**src/rtl/lsb_serial_tx_if.sv**
```systemverilog
// Parallel-side handshake and bit-serial output bundle of the LSB-first transmitter.
// The master drives start/data_in; the slave (the transmitter) drives the framing.
`timescale 1ns/1ps
interface lsb_serial_tx_if #(
  parameter int WIDTH = 8
);
  logic             start;
  logic [WIDTH-1:0] data_in;
  logic             ready;
  logic             conv_reset;
  logic             bit_out;
  logic             bit_valid;
  logic             last;
  logic             done;

  modport master (
    output start, data_in,
    input  ready, conv_reset, bit_out, bit_valid, last, done
  );

  modport slave (
    input  start, data_in,
    output ready, conv_reset, bit_out, bit_valid, last, done
  );
endinterface

```
**src/rtl/lsb_serial_tx.sv**
```systemverilog
// Bit-serial transmitter: clears the downstream converter for one cycle, then
// sends a WIDTH-bit word LSB-first with valid/last framing and a done pulse.
`timescale 1ns/1ps
module lsb_serial_tx #(
  parameter int WIDTH = 8
) (
  input  logic           clk,
  input  logic           reset,
  lsb_serial_tx_if.slave bus
);
  localparam int            CW       = $clog2(WIDTH);
  localparam logic [CW-1:0] LAST_CNT = CW'(WIDTH - 1);

  typedef enum logic [1:0] {
    ST_IDLE,
    ST_CLR,
    ST_SHIFT,
    ST_DONE
  } state_e;

  state_e           state_q, state_d;
  logic [WIDTH-1:0] sreg_q, sreg_d;
  logic [CW-1:0]    count_q, count_d;
  logic             ready_q, ready_d;
  logic             conv_reset_q, conv_reset_d;
  logic             bit_out_q, bit_out_d;
  logic             bit_valid_q, bit_valid_d;
  logic             last_q, last_d;
  logic             done_q, done_d;

  always_comb begin
    state_d = state_q;
    sreg_d  = sreg_q;
    count_d = count_q;
    case (state_q)
      ST_IDLE: begin
        if (bus.start) begin
          sreg_d  = bus.data_in;
          count_d = '0;
          state_d = ST_CLR;
        end
      end
      ST_CLR: begin
        state_d = ST_SHIFT;
      end
      ST_SHIFT: begin
        sreg_d = sreg_q >> 1;
        if (count_q == LAST_CNT) begin
          count_d = '0;
          state_d = ST_DONE;
        end else begin
          count_d = count_q + CW'(1);
        end
      end
      ST_DONE: begin
        state_d = ST_IDLE;
      end
      default: begin
        state_d = ST_IDLE;
      end
    endcase
  end

  // Outputs are decoded from the next state so they leave the flops aligned with it.
  always_comb begin
    ready_d      = (state_d == ST_IDLE);
    conv_reset_d = (state_d == ST_CLR);
    bit_valid_d  = (state_d == ST_SHIFT);
    bit_out_d    = (state_d == ST_SHIFT) && sreg_d[0];
    last_d       = (state_d == ST_SHIFT) && (count_d == LAST_CNT);
    done_d       = (state_d == ST_DONE);
  end

  always_ff @(posedge clk or negedge reset) begin
    if (!reset) begin
      state_q      <= ST_IDLE;
      sreg_q       <= '0;
      count_q      <= '0;
      ready_q      <= 1'b1;
      conv_reset_q <= 1'b0;
      bit_out_q    <= 1'b0;
      bit_valid_q  <= 1'b0;
      last_q       <= 1'b0;
      done_q       <= 1'b0;
    end else begin
      state_q      <= state_d;
      sreg_q       <= sreg_d;
      count_q      <= count_d;
      ready_q      <= ready_d;
      conv_reset_q <= conv_reset_d;
      bit_out_q    <= bit_out_d;
      bit_valid_q  <= bit_valid_d;
      last_q       <= last_d;
      done_q       <= done_d;
    end
  end

  assign bus.ready      = ready_q;
  assign bus.conv_reset = conv_reset_q;
  assign bus.bit_out    = bit_out_q;
  assign bus.bit_valid  = bit_valid_q;
  assign bus.last       = last_q;
  assign bus.done       = done_q;
endmodule

```
**src/flat_wrapper.sv**
```systemverilog
// flat-port wrapper written by rule: the top's interface ports become plain ports
module lsb_serial_tx_flat 
#(
  parameter int WIDTH = 8
)
  (clk, reset, bus_start, bus_data_in, bus_ready, bus_conv_reset, bus_bit_out, bus_bit_valid, bus_last, bus_done);
  lsb_serial_tx_if #(.WIDTH(WIDTH)) bus_i ();
  input  logic clk;
  input  logic reset;
  input wire logic [$bits(bus_i.start)-1:0] bus_start;
  input wire logic [$bits(bus_i.data_in)-1:0] bus_data_in;
  output wire logic [$bits(bus_i.ready)-1:0] bus_ready;
  output wire logic [$bits(bus_i.conv_reset)-1:0] bus_conv_reset;
  output wire logic [$bits(bus_i.bit_out)-1:0] bus_bit_out;
  output wire logic [$bits(bus_i.bit_valid)-1:0] bus_bit_valid;
  output wire logic [$bits(bus_i.last)-1:0] bus_last;
  output wire logic [$bits(bus_i.done)-1:0] bus_done;
  assign bus_i.start = bus_start;
  assign bus_i.data_in = bus_data_in;
  assign bus_ready = bus_i.ready;
  assign bus_conv_reset = bus_i.conv_reset;
  assign bus_bit_out = bus_i.bit_out;
  assign bus_bit_valid = bus_i.bit_valid;
  assign bus_last = bus_i.last;
  assign bus_done = bus_i.done;
  lsb_serial_tx #(.WIDTH(WIDTH)) u_core (.clk(clk), .reset(reset), .bus(bus_i));
endmodule
```
**config.mk**
```make
export PLATFORM = asap7
export DESIGN_NAME = lsb_serial_tx_flat
export DESIGN_NICKNAME = d
export VERILOG_FILES = /design/src/rtl/lsb_serial_tx_if.sv /design/src/rtl/lsb_serial_tx.sv /design/src/flat_wrapper.sv
export SDC_FILE = /design/constraint.sdc
export NUM_CORES = 1
export LEC_CHECK = 0
export ABC_AREA = 1
export BUFFER_PORTS_ARGS = -buffer_cell BUFx2_ASAP7_75t_R
export CORE_ASPECT_RATIO = 1.25
export CORE_MARGIN = 2.5
export CORE_UTILIZATION = 40
export CORNER = BC
export CTS_BUF_LIST = BUFx4_ASAP7_75t_R BUFx8_ASAP7_75t_R BUFx16f_ASAP7_75t_R
export DETAILED_ROUTE_END_ITERATION = 16
export PLACE_DENSITY_LB_ADDON = 0.2
export SETUP_SLACK_MARGIN = 50.0
export SLEW_MARGIN = 40
export SYNTH_ARGS = -nofsm -noshare
export SYNTH_HDL_FRONTEND = slang
export SYNTH_SLANG_ARGS = --single-unit
```
**constraint.sdc**
```tcl
# times in ps, capacitances in fF
create_clock -name clk -period 140 [get_ports clk]
set_clock_uncertainty 5 [all_clocks]
set_input_delay 0 -clock clk [delete_from_list [all_inputs] [get_ports clk]]
set_output_delay 0 -clock clk [all_outputs]
set_load 1 [all_outputs]
```
==> metrics.md, run 1 <==
| Metric | Value |
|---|---|
| Critical Path Most Common Cell | BUFx3 |
| Filler instances | 158 |
| Clk sinks | 19 |
| Die area | 112 um^2 |
| Die X | 9.99 um |
| Unrepaired setup endpoints after global routing | yes |
| Slowest-stage cell, CP | DFFASRHQNx1 |
| CP bufs+invs | 2 |
| Critical path type | flop to flop |
| Setup-failing EPs final | 11 |
| Final Hold Fails | 0 |
| Setup tns final | -54.5 ps |
| Final Core Density | 0.669 |
| Routed len/inst | 1.23 um |
| Buffers from clock root to sink, at most | 2 |
| Synth warn | 1 |
| Nets | 172 |
| Routed vias/inst | 4.62 |
| Placed Cells | 168 |
| CTS Root Cell | BUFx4 |
| Routed wire length | 251 um |
| H-tree levels | 1 |
| Antenna Cells | 0 |
| Hold Path Class | input pin to flop |
| Crit path required time | 160 ps |
| GRT Total Usage | 0.0298 |
| Critical path startpoint category | flop |
| Cell Pwr Density | 49,200 nW/um^2 |
| Die height | 11.2 um |
| Net Switching | 0.000373 W |
| Fin cells | 204 |
| Hold WS | 2.28 ps |
| Routability cong. | 0.454 |
| Number of DRC markers in iteration 0 | 32 |
| Pin count of the biggest net entering global routing | 20 |
| Switching Share | 0.388 |
| Commonest non-fill, non-tap cell in the layout | BUFx2 |
| Arr. time, crit path | 167 ps |
| Delay-heaviest family, CP | flip-flops |
| Post-DRT Antenna Nets | 0 |
| Max-slew violation count | 0 |
| 1st-pass router iterations | 3 |
| CORE AREA | 29.2 um^2 |
| First-pass GRT wire length | 430 um |
| I/O Buffers | 16 |
| Violated checks | negative setup slack |
| Least-Margin Pin Slew | 60.8 ps |
| Fin crit share | 1.05 |
| Run status | finished, violations left |
| Max VDD drop | 20.8 mV |
| Leak | 8.55 nW |
| Clock network power share | 0.124 |
| Crit path max fanout | 5 |
| Seq/Total Area, Yosys | 0.578 |
| Num ports | 17 |
| Clock insertion delay at the later pin of the skew report | 39 ps |
| Reg power frac | 0.365 |
| Cell Rows | 22 |
| Overflow left after global routing | 0 |
| Synthesis-to-layout area growth | 56.8% |
| Peak Freq | 6800 MHz |
| Headroom to the max-slew limit | 0.810 |
| Logic pwr share | 0.511 |
| Commonest cells after routing, fill and taps aside | BUFx2, DFFASRHQNx1, TIEHIx1, INVx1, BUFx3 |
| Via count | 942 |
| Synthesized area per cell | 0.154 um^2 |
| CP Cell Sequence | BUFx3 > OAI21x1 > BUFx3 > AO221x1 |
| Int Pwr | 0.000588 W |
| Cell count after synthesis | 81 |
| Post-Syn Area | 12.5 um^2 |
| Final HPWL DP | 178 um |
| Share of layout cells above drive strength 1 | 0.456 |
| Min Tclk post-route | 147 ps |
| Worst-path clk slew | 17 ps |
| Final WS setup | -7.12 ps |
| TritonCTS clock tree | done |
| Crit-path max cell delay | 57 ps |
| Starting Density | 0.427 |
| DRC Markers | 0 |
| Post-synth cell types | 19 |
| Crit. End Element | flop |
| Max Cap Viol | 0 |
| Vias in the first global route | 984 |
| Yosys reg bits | 19 |
| Total CTS buffers | 3 |
==> registers in the layout, indices dropped and copies added (netlist names) <==
signal / count
u_core.bus.conv_reset: 1
u_core.bus.bit_valid: 1
u_core.sreg_q: 8
u_core.bus.done: 1
u_core.count_q: 3
u_core.bus.last: 1
u_core.state_q: 2
u_core.bus.ready: 1
u_core.bus.bit_out: 1
==> synth_stat cells (all sizes together) <==
cell | instances | area, um^2
AOI22 | 1 | 0.146
AO22 | 1 | 0.131
DFFASRHQN | 19 | 7.20
TIEHI | 1 | 0.0437
XNOR2 | 1 | 0.160
NOR2 | 10 | 0.933
AO32 | 1 | 0.117
AND3 | 1 | 0.0875
AO21 | 1 | 0.0875
OAI21 | 2 | 0.233
BUF | 1 | 0.0875
AO221 | 6 | 0.875
NAND2 | 10 | 0.933
INV | 23 | 1.06
AOI21 | 3 | 0.350
==> per-stage QoR <==
step | setup WS (ps) | power (W) | area [um^2]
after floorplan | -13.5 | 0.000674 | 13.4
after global placement | -1.29 | 0.000800 | 16.7
after detailed placement | -4.11 | 0.000807 | 16.7
after CTS | -5.22 | 0.000966 | 19.5
after global routing | -11.6 | 0.00100 | 19.5
final | -7.12 | 0.000961 | 19.5
==> metal layers <==
metal  up-vias  part of all wire  routed length [um]  global-route usage
M5           0             0.080                  20              0.0198
M6           0                 0                   0                   0
M7           -                 0                   0                   0
M2         507              0.37                  94              0.0583
M4          13             0.064                  16              0.0126
M1         388                 -                   -                   -
M3          34              0.47                 119              0.0556
==> power by group through the flow <==
stage	registers (W)	logic (W)	clock network (W)
floorplan	0.000360	0.000313	0
global placement	0.000355	0.000444	0
detailed placement	0.000358	0.000449	0
CTS	0.000351	0.000495	0.000121
global route	0.000356	0.000517	0.000128
finish	0.000350	0.000491	0.000119
==> kinds of logic after synthesis <==
| kind of cell | Yosys count | share of synthesized area |
|---|---|---|
| and+or+nand+nor | 21 | 0.157 |
| buffers and inverters | 24 | 0.0925 |
| DFF | 19 | 0.578 |
| AOI/OAI and AO/OA | 15 | 0.156 |
| xor gates and xnor gates | 1 | 0.0129 |
| other | 1 | 0.00351 |
==> worst register-to-register path: cells and delay by family (launching register included) <==
family / cells / stage delay [ps]
AO/OA/AOI/OAI: 2 / 30
buffers and inverters: 2 / 41
flip-flops: 1 / 57
==> final timing paths <==
path	from	depth (start not counted)	endpoint	slack [ps]
setup / recovery	u_core.state_q[0]	4	u_core.sreg_q[1]	-7
hold / removal	bus_data_in[7]	5	u_core.sreg_q[7]	2
setup reg to reg	u_core.state_q[0]	4	u_core.sreg_q[1]	-7
hold reg to reg	u_core.sreg_q[0]	3	u_core.sreg_q[0]	43
max in group asynchronous	reset	5	u_core.bus.ready	90
min in group asynchronous	reset	5	u_core.sreg_q[6]	8
==> cell type report <==
class | instances | area [um^2] | share of cell area
clock buffers | 3 | 0.306 | 0.0157
clock inverters | 1 | 0.0583 | 0.00299
well taps | 44 | 1.28 | 0.0657
flip-flops and latches | 19 | 7.20 | 0.369
multi-input cells | 37 | 4.18 | 0.214
inverters | 23 | 1.11 | 0.0568
tie cells | 19 | 0.831 | 0.0426
repair buffers | 58 | 4.55 | 0.233
==> timing repair <==
item / in CTS / in global routing
hold buffers: 30 / 0
resized for setup: 9 / 0
gates cloned: 1 / 0
pin swaps: 2 / 3
setup buffers: 1 / 0
endpoints found under the setup margin: 25 / 25
hold endpoints to repair: 33 / 0
No activity file was read; power rests on OpenSTA's default activity.
==> run 2, diff against run 1 <==
Settings changed: ABC_AREA 1 to unset.
==> metrics.md, run 2 <==
| Metric | Value |
|---|---|
| Routed wire length | 267 um (was 251 um) |
| Crit path max fanout | 4 (was 5) |
| Biggest regs | u_core.sreg_q x8, u_core.count_q x3, u_core.state_q x2 (unchanged) |
| Leak | 8.72 nW (was 8.55 nW) |
| Hold Path Class | input pin to flop (unchanged) |
| Total CTS buffers | 3 (unchanged) |
| Clk sinks | 19 (unchanged) |
| DRC Markers | 0 (unchanged) |
| Wire length on M2 | 94 um (unchanged) |
| 1st-pass router iterations | 2 (was 3) |
| Hold WS | 2.69 ps (was 2.28 ps) |
| Internal reg-to-reg setup slack | -14 ps (was -7 ps) |
| Hold worst-path end | u_core.sreg_q[0] (was u_core.sreg_q[7]) |
| Starting Density | 0.431 (was 0.427) |
| Max reg flops | 8 (unchanged) |
| Peak Freq | 6510 MHz (was 6800 MHz) |
| Top post-synthesis cells by area | DFFASRHQNx1, AO22x1, INVx1 (was DFFASRHQNx1, INVx1, AO221x1) |
| Routed len/inst | 1.34 um (was 1.23 um) |
| Routed vias/inst | 4.97 (was 4.62) |
| Area share of the largest cell type after synthesis | 0.560 (was 0.578) |
| Hold Path Cell Cnt | 5 (unchanged) |
| Adder-cell share of the synthesized area | 0 (unchanged) |
| Overflow left after global routing | 0 (unchanged) |
| WL M3 | 128 um (was 119 um) |
| Num ports | 17 (unchanged) |
| FF-to-FF End | u_core.bus.last (was u_core.sreg_q[1]) |
| Pin count of the biggest net entering global routing | 20 (unchanged) |
| Fin crit share | 1.10 (was 1.05) |
| Clock insertion delay at the later pin of the skew report | 38 ps (was 39 ps) |
| Cell count after synthesis | 81 (unchanged) |
| WL M4 | 20 um (was 16 um) |
| Cell Rows | 22 (unchanged) |
| Post-Syn Area | 12.9 um^2 (was 12.5 um^2) |
| Largest area contributor in the netlist | DFFASRHQNx1 (unchanged) |
| I/O Buffers | 16 (unchanged) |
| Arr. time, crit path | 174 ps (was 167 ps) |
| Combinational family with the most area after synthesis | compound AO/OA/AOI/OAI gates (was simple AND/OR/NAND/NOR gates) |
| Most common library cells after synthesis | DFFASRHQNx1, INVx1, AO22x1 (was INVx1, DFFASRHQNx1, NAND2x1, NOR2x1, AO221x1) |
| Reg2Reg Depth | 4 (unchanged) |
| Asr flop ratio synth | 1.00 (unchanged) |
| Seq/Total Area, Yosys | 0.560 (was 0.578) |
| Nets | 167 (was 172) |
| CORE AREA | 29.8 um^2 (was 29.2 um^2) |
| Final Hold Fails | 0 (unchanged) |
| Antenna Cells | 0 (unchanged) |
| Setup-failing EPs final | 11 (unchanged) |
| Commonest cells after routing, fill and taps aside | BUFx2, BUFx3, DFFASRHQNx1, TIEHIx1, INVx1 (was BUFx2, DFFASRHQNx1, TIEHIx1, INVx1, BUFx3) |
| Headroom to the max-slew limit | 0.814 (was 0.810) |
| Number of DRC markers in iteration 0 | 27 (was 32) |
| TritonCTS clock tree | done (unchanged) |
| Die X | 10.1 um (was 9.99 um) |
| Synthesis-to-layout area growth | 52.1% (was 56.8%) |
| Simple logic cell fraction of the synthesized area | 0.111 (was 0.157) |
| Routability cong. | 0.439 (was 0.454) |
| Yosys reg bits | 19 (unchanged) |
| First-pass GRT wire length | 432 um (was 430 um) |
| Buffers from clock root to sink, at most | 2 (unchanged) |
| Max VDD drop | 25.4 mV (was 20.8 mV) |
| Max Cap Viol | 0 (unchanged) |
| Unrepaired setup endpoints after global routing | yes (unchanged) |
| Commonest non-fill, non-tap cell in the layout | BUFx2 (unchanged) |
| Violated checks | negative setup slack (unchanged) |
| Run status | finished, violations left (unchanged) |
| Synth warn | 1 (unchanged) |
| Critical path type | flop to flop (unchanged) |
| Hold path startpoint | bus_start (was bus_data_in[7]) |
| Complex-gate fraction of the synthesized area | 0.230 (was 0.156) |
| Share of layout cells above drive strength 1 | 0.484 (was 0.456) |
| Least-Margin Pin Slew | 59.6 ps (was 60.8 ps) |
| Min Tclk post-route | 154 ps (was 147 ps) |
| RR Startpoint | u_core.state_q[0] (unchanged) |
| Crit path required time | 160 ps (about the same) |
| Post-synth cell types | 23 (was 19) |
| Post-DRT Antenna Nets | 0 (unchanged) |
| Total Power | 0.00106 W (was 0.000961 W) |
| Die area | 114 um^2 (was 112 um^2) |
| Critical path startpoint category | flop (unchanged) |
| Via count | 989 (was 942) |
| H-tree levels | 1 (unchanged) |
| Count leader, synth | DFFASRHQNx1 (was INVx1) |
| CTS Root Cell | BUFx4 (unchanged) |
| Final WS setup | -13.6 ps (was -7.12 ps) |
| Crit. End Element | flop (unchanged) |
| Top FF cell, synth | DFFASRHQNx1 (unchanged) |
| Vias in the first global route | 991 (was 984) |
| Max-slew violation count | 0 (unchanged) |
| XOR/XNOR Fraction of Synth Area | 0.0125 (was 0.0129) |
| Die height | 11.3 um (was 11.2 um) |
| Top reg by flops | u_core.sreg_q (unchanged) |
| GRT Total Usage | 0.0297 (was 0.0298) |
| Worst-path clk slew | 16 ps (was 17 ps) |
| Cell Pwr Density | 54,400 nW/um^2 (was 49,200 nW/um^2) |
| Final HPWL DP | 208 um (was 178 um) |
| Synthesized area per cell | 0.159 um^2 (was 0.154 um^2) |
-- run 2: cell types whose count changed in the layout (fill, tap and decap cells not counted), sizes merged, moves of 2 or more --
cell and delta:
AND2 +3, INV -5, AO221 -6, NOR2 -8
AOI21 -2, OAI22 +2, AO22 +10, AND3 +3
NAND2 -8, AO21 +2, OR2 +3, BUF -3
-- run 2: per-stage QoR --
step | setup TNS, ps | instance area (um^2) | utilization | worst slack, ps | std cells
after floorplan | -36.8 | 13.6 | - | -20.3 | 99
after global placement | -69.3 | 16.8 | 0.565 | -9.76 | 168
after detailed placement | -81.6 | 16.8 | 0.565 | -11.1 | 168
after CTS | -76.0 | 19.5 | 0.653 | -13.8 | 198
after global routing | -117 | 19.6 | 0.656 | -15.8 | 199
final | -87.5 | 19.6 | 0.656 | -13.6 | 199
-- run 2: layer usage --
metal  share of wire  track usage  vias up
M1                 -            -      397
M2              0.35       0.0568      529
M3              0.48       0.0586       51
M4             0.075       0.0104       12
M5             0.086       0.0191        0
M6                 0            0        0
M7                 0            0        -
-- run 2: logic make-up (layout without fill, tap and decap cells) --
kind of cell	Yosys count	after routing
AO/OA/AOI/OAI	23	23
buffers and inverters	21	77
flip-flops	19	19
AND/OR/NAND/NOR	16	16
other	1	19
XOR/XNOR	1	1
-- run 2: critical path, stage by stage (launching register included) --
cell and delay (ps):
DFFASRHQNx1 51, XOR2x2 29, OA31x2 22, AND2x2 14, OA211x2 19
-- run 2: worst max path at each step --
| stage | from | endpoint | slack, ps | cells after the start |
|---|---|---|---|---|
| 2_1_floorplan | u_core.state_q[1] | u_core.bus.last | -20 | 5 |
| 3_3_place_gp | u_core.state_q[1] | u_core.sreg_q[5] | -10 | 5 |
| 3_5_place_dp | u_core.state_q[1] | u_core.sreg_q[5] | -11 | 5 |
| 4_1_cts | u_core.state_q[0] | u_core.bus.last | -14 | 4 |
| 5_1_grt | u_core.state_q[0] | u_core.bus.last | -16 | 4 |
| 6_report | u_core.state_q[0] | u_core.bus.last | -14 | 4 |
-- run 2: report_power, final --
part           switching [W]  total (W)  internal [W]
Sequential         0.0000429   0.000358      0.000315
Combinational       0.000258   0.000577      0.000319
Clock              0.0000612   0.000130     0.0000683
-- run 2: cell type report --
class	instances	area, um^2
Inverter	19	0.875
Fill cell	153	10.3
Multi-Input combinational cell	40	4.68
Sequential cell	19	7.20
Clock buffer	4	0.408
Timing Repair Buffer	54	4.29
Tie cell	19	0.831
Tap cell	44	1.28
-- run 2: timing repair --
item	4_1_cts	5_1_grt
hold endpoints to repair	32	0
setup buffers	2	1
hold buffers	24	0
setup endpoints to repair	25	25
resized for setup	15	0
pin swaps	1	1
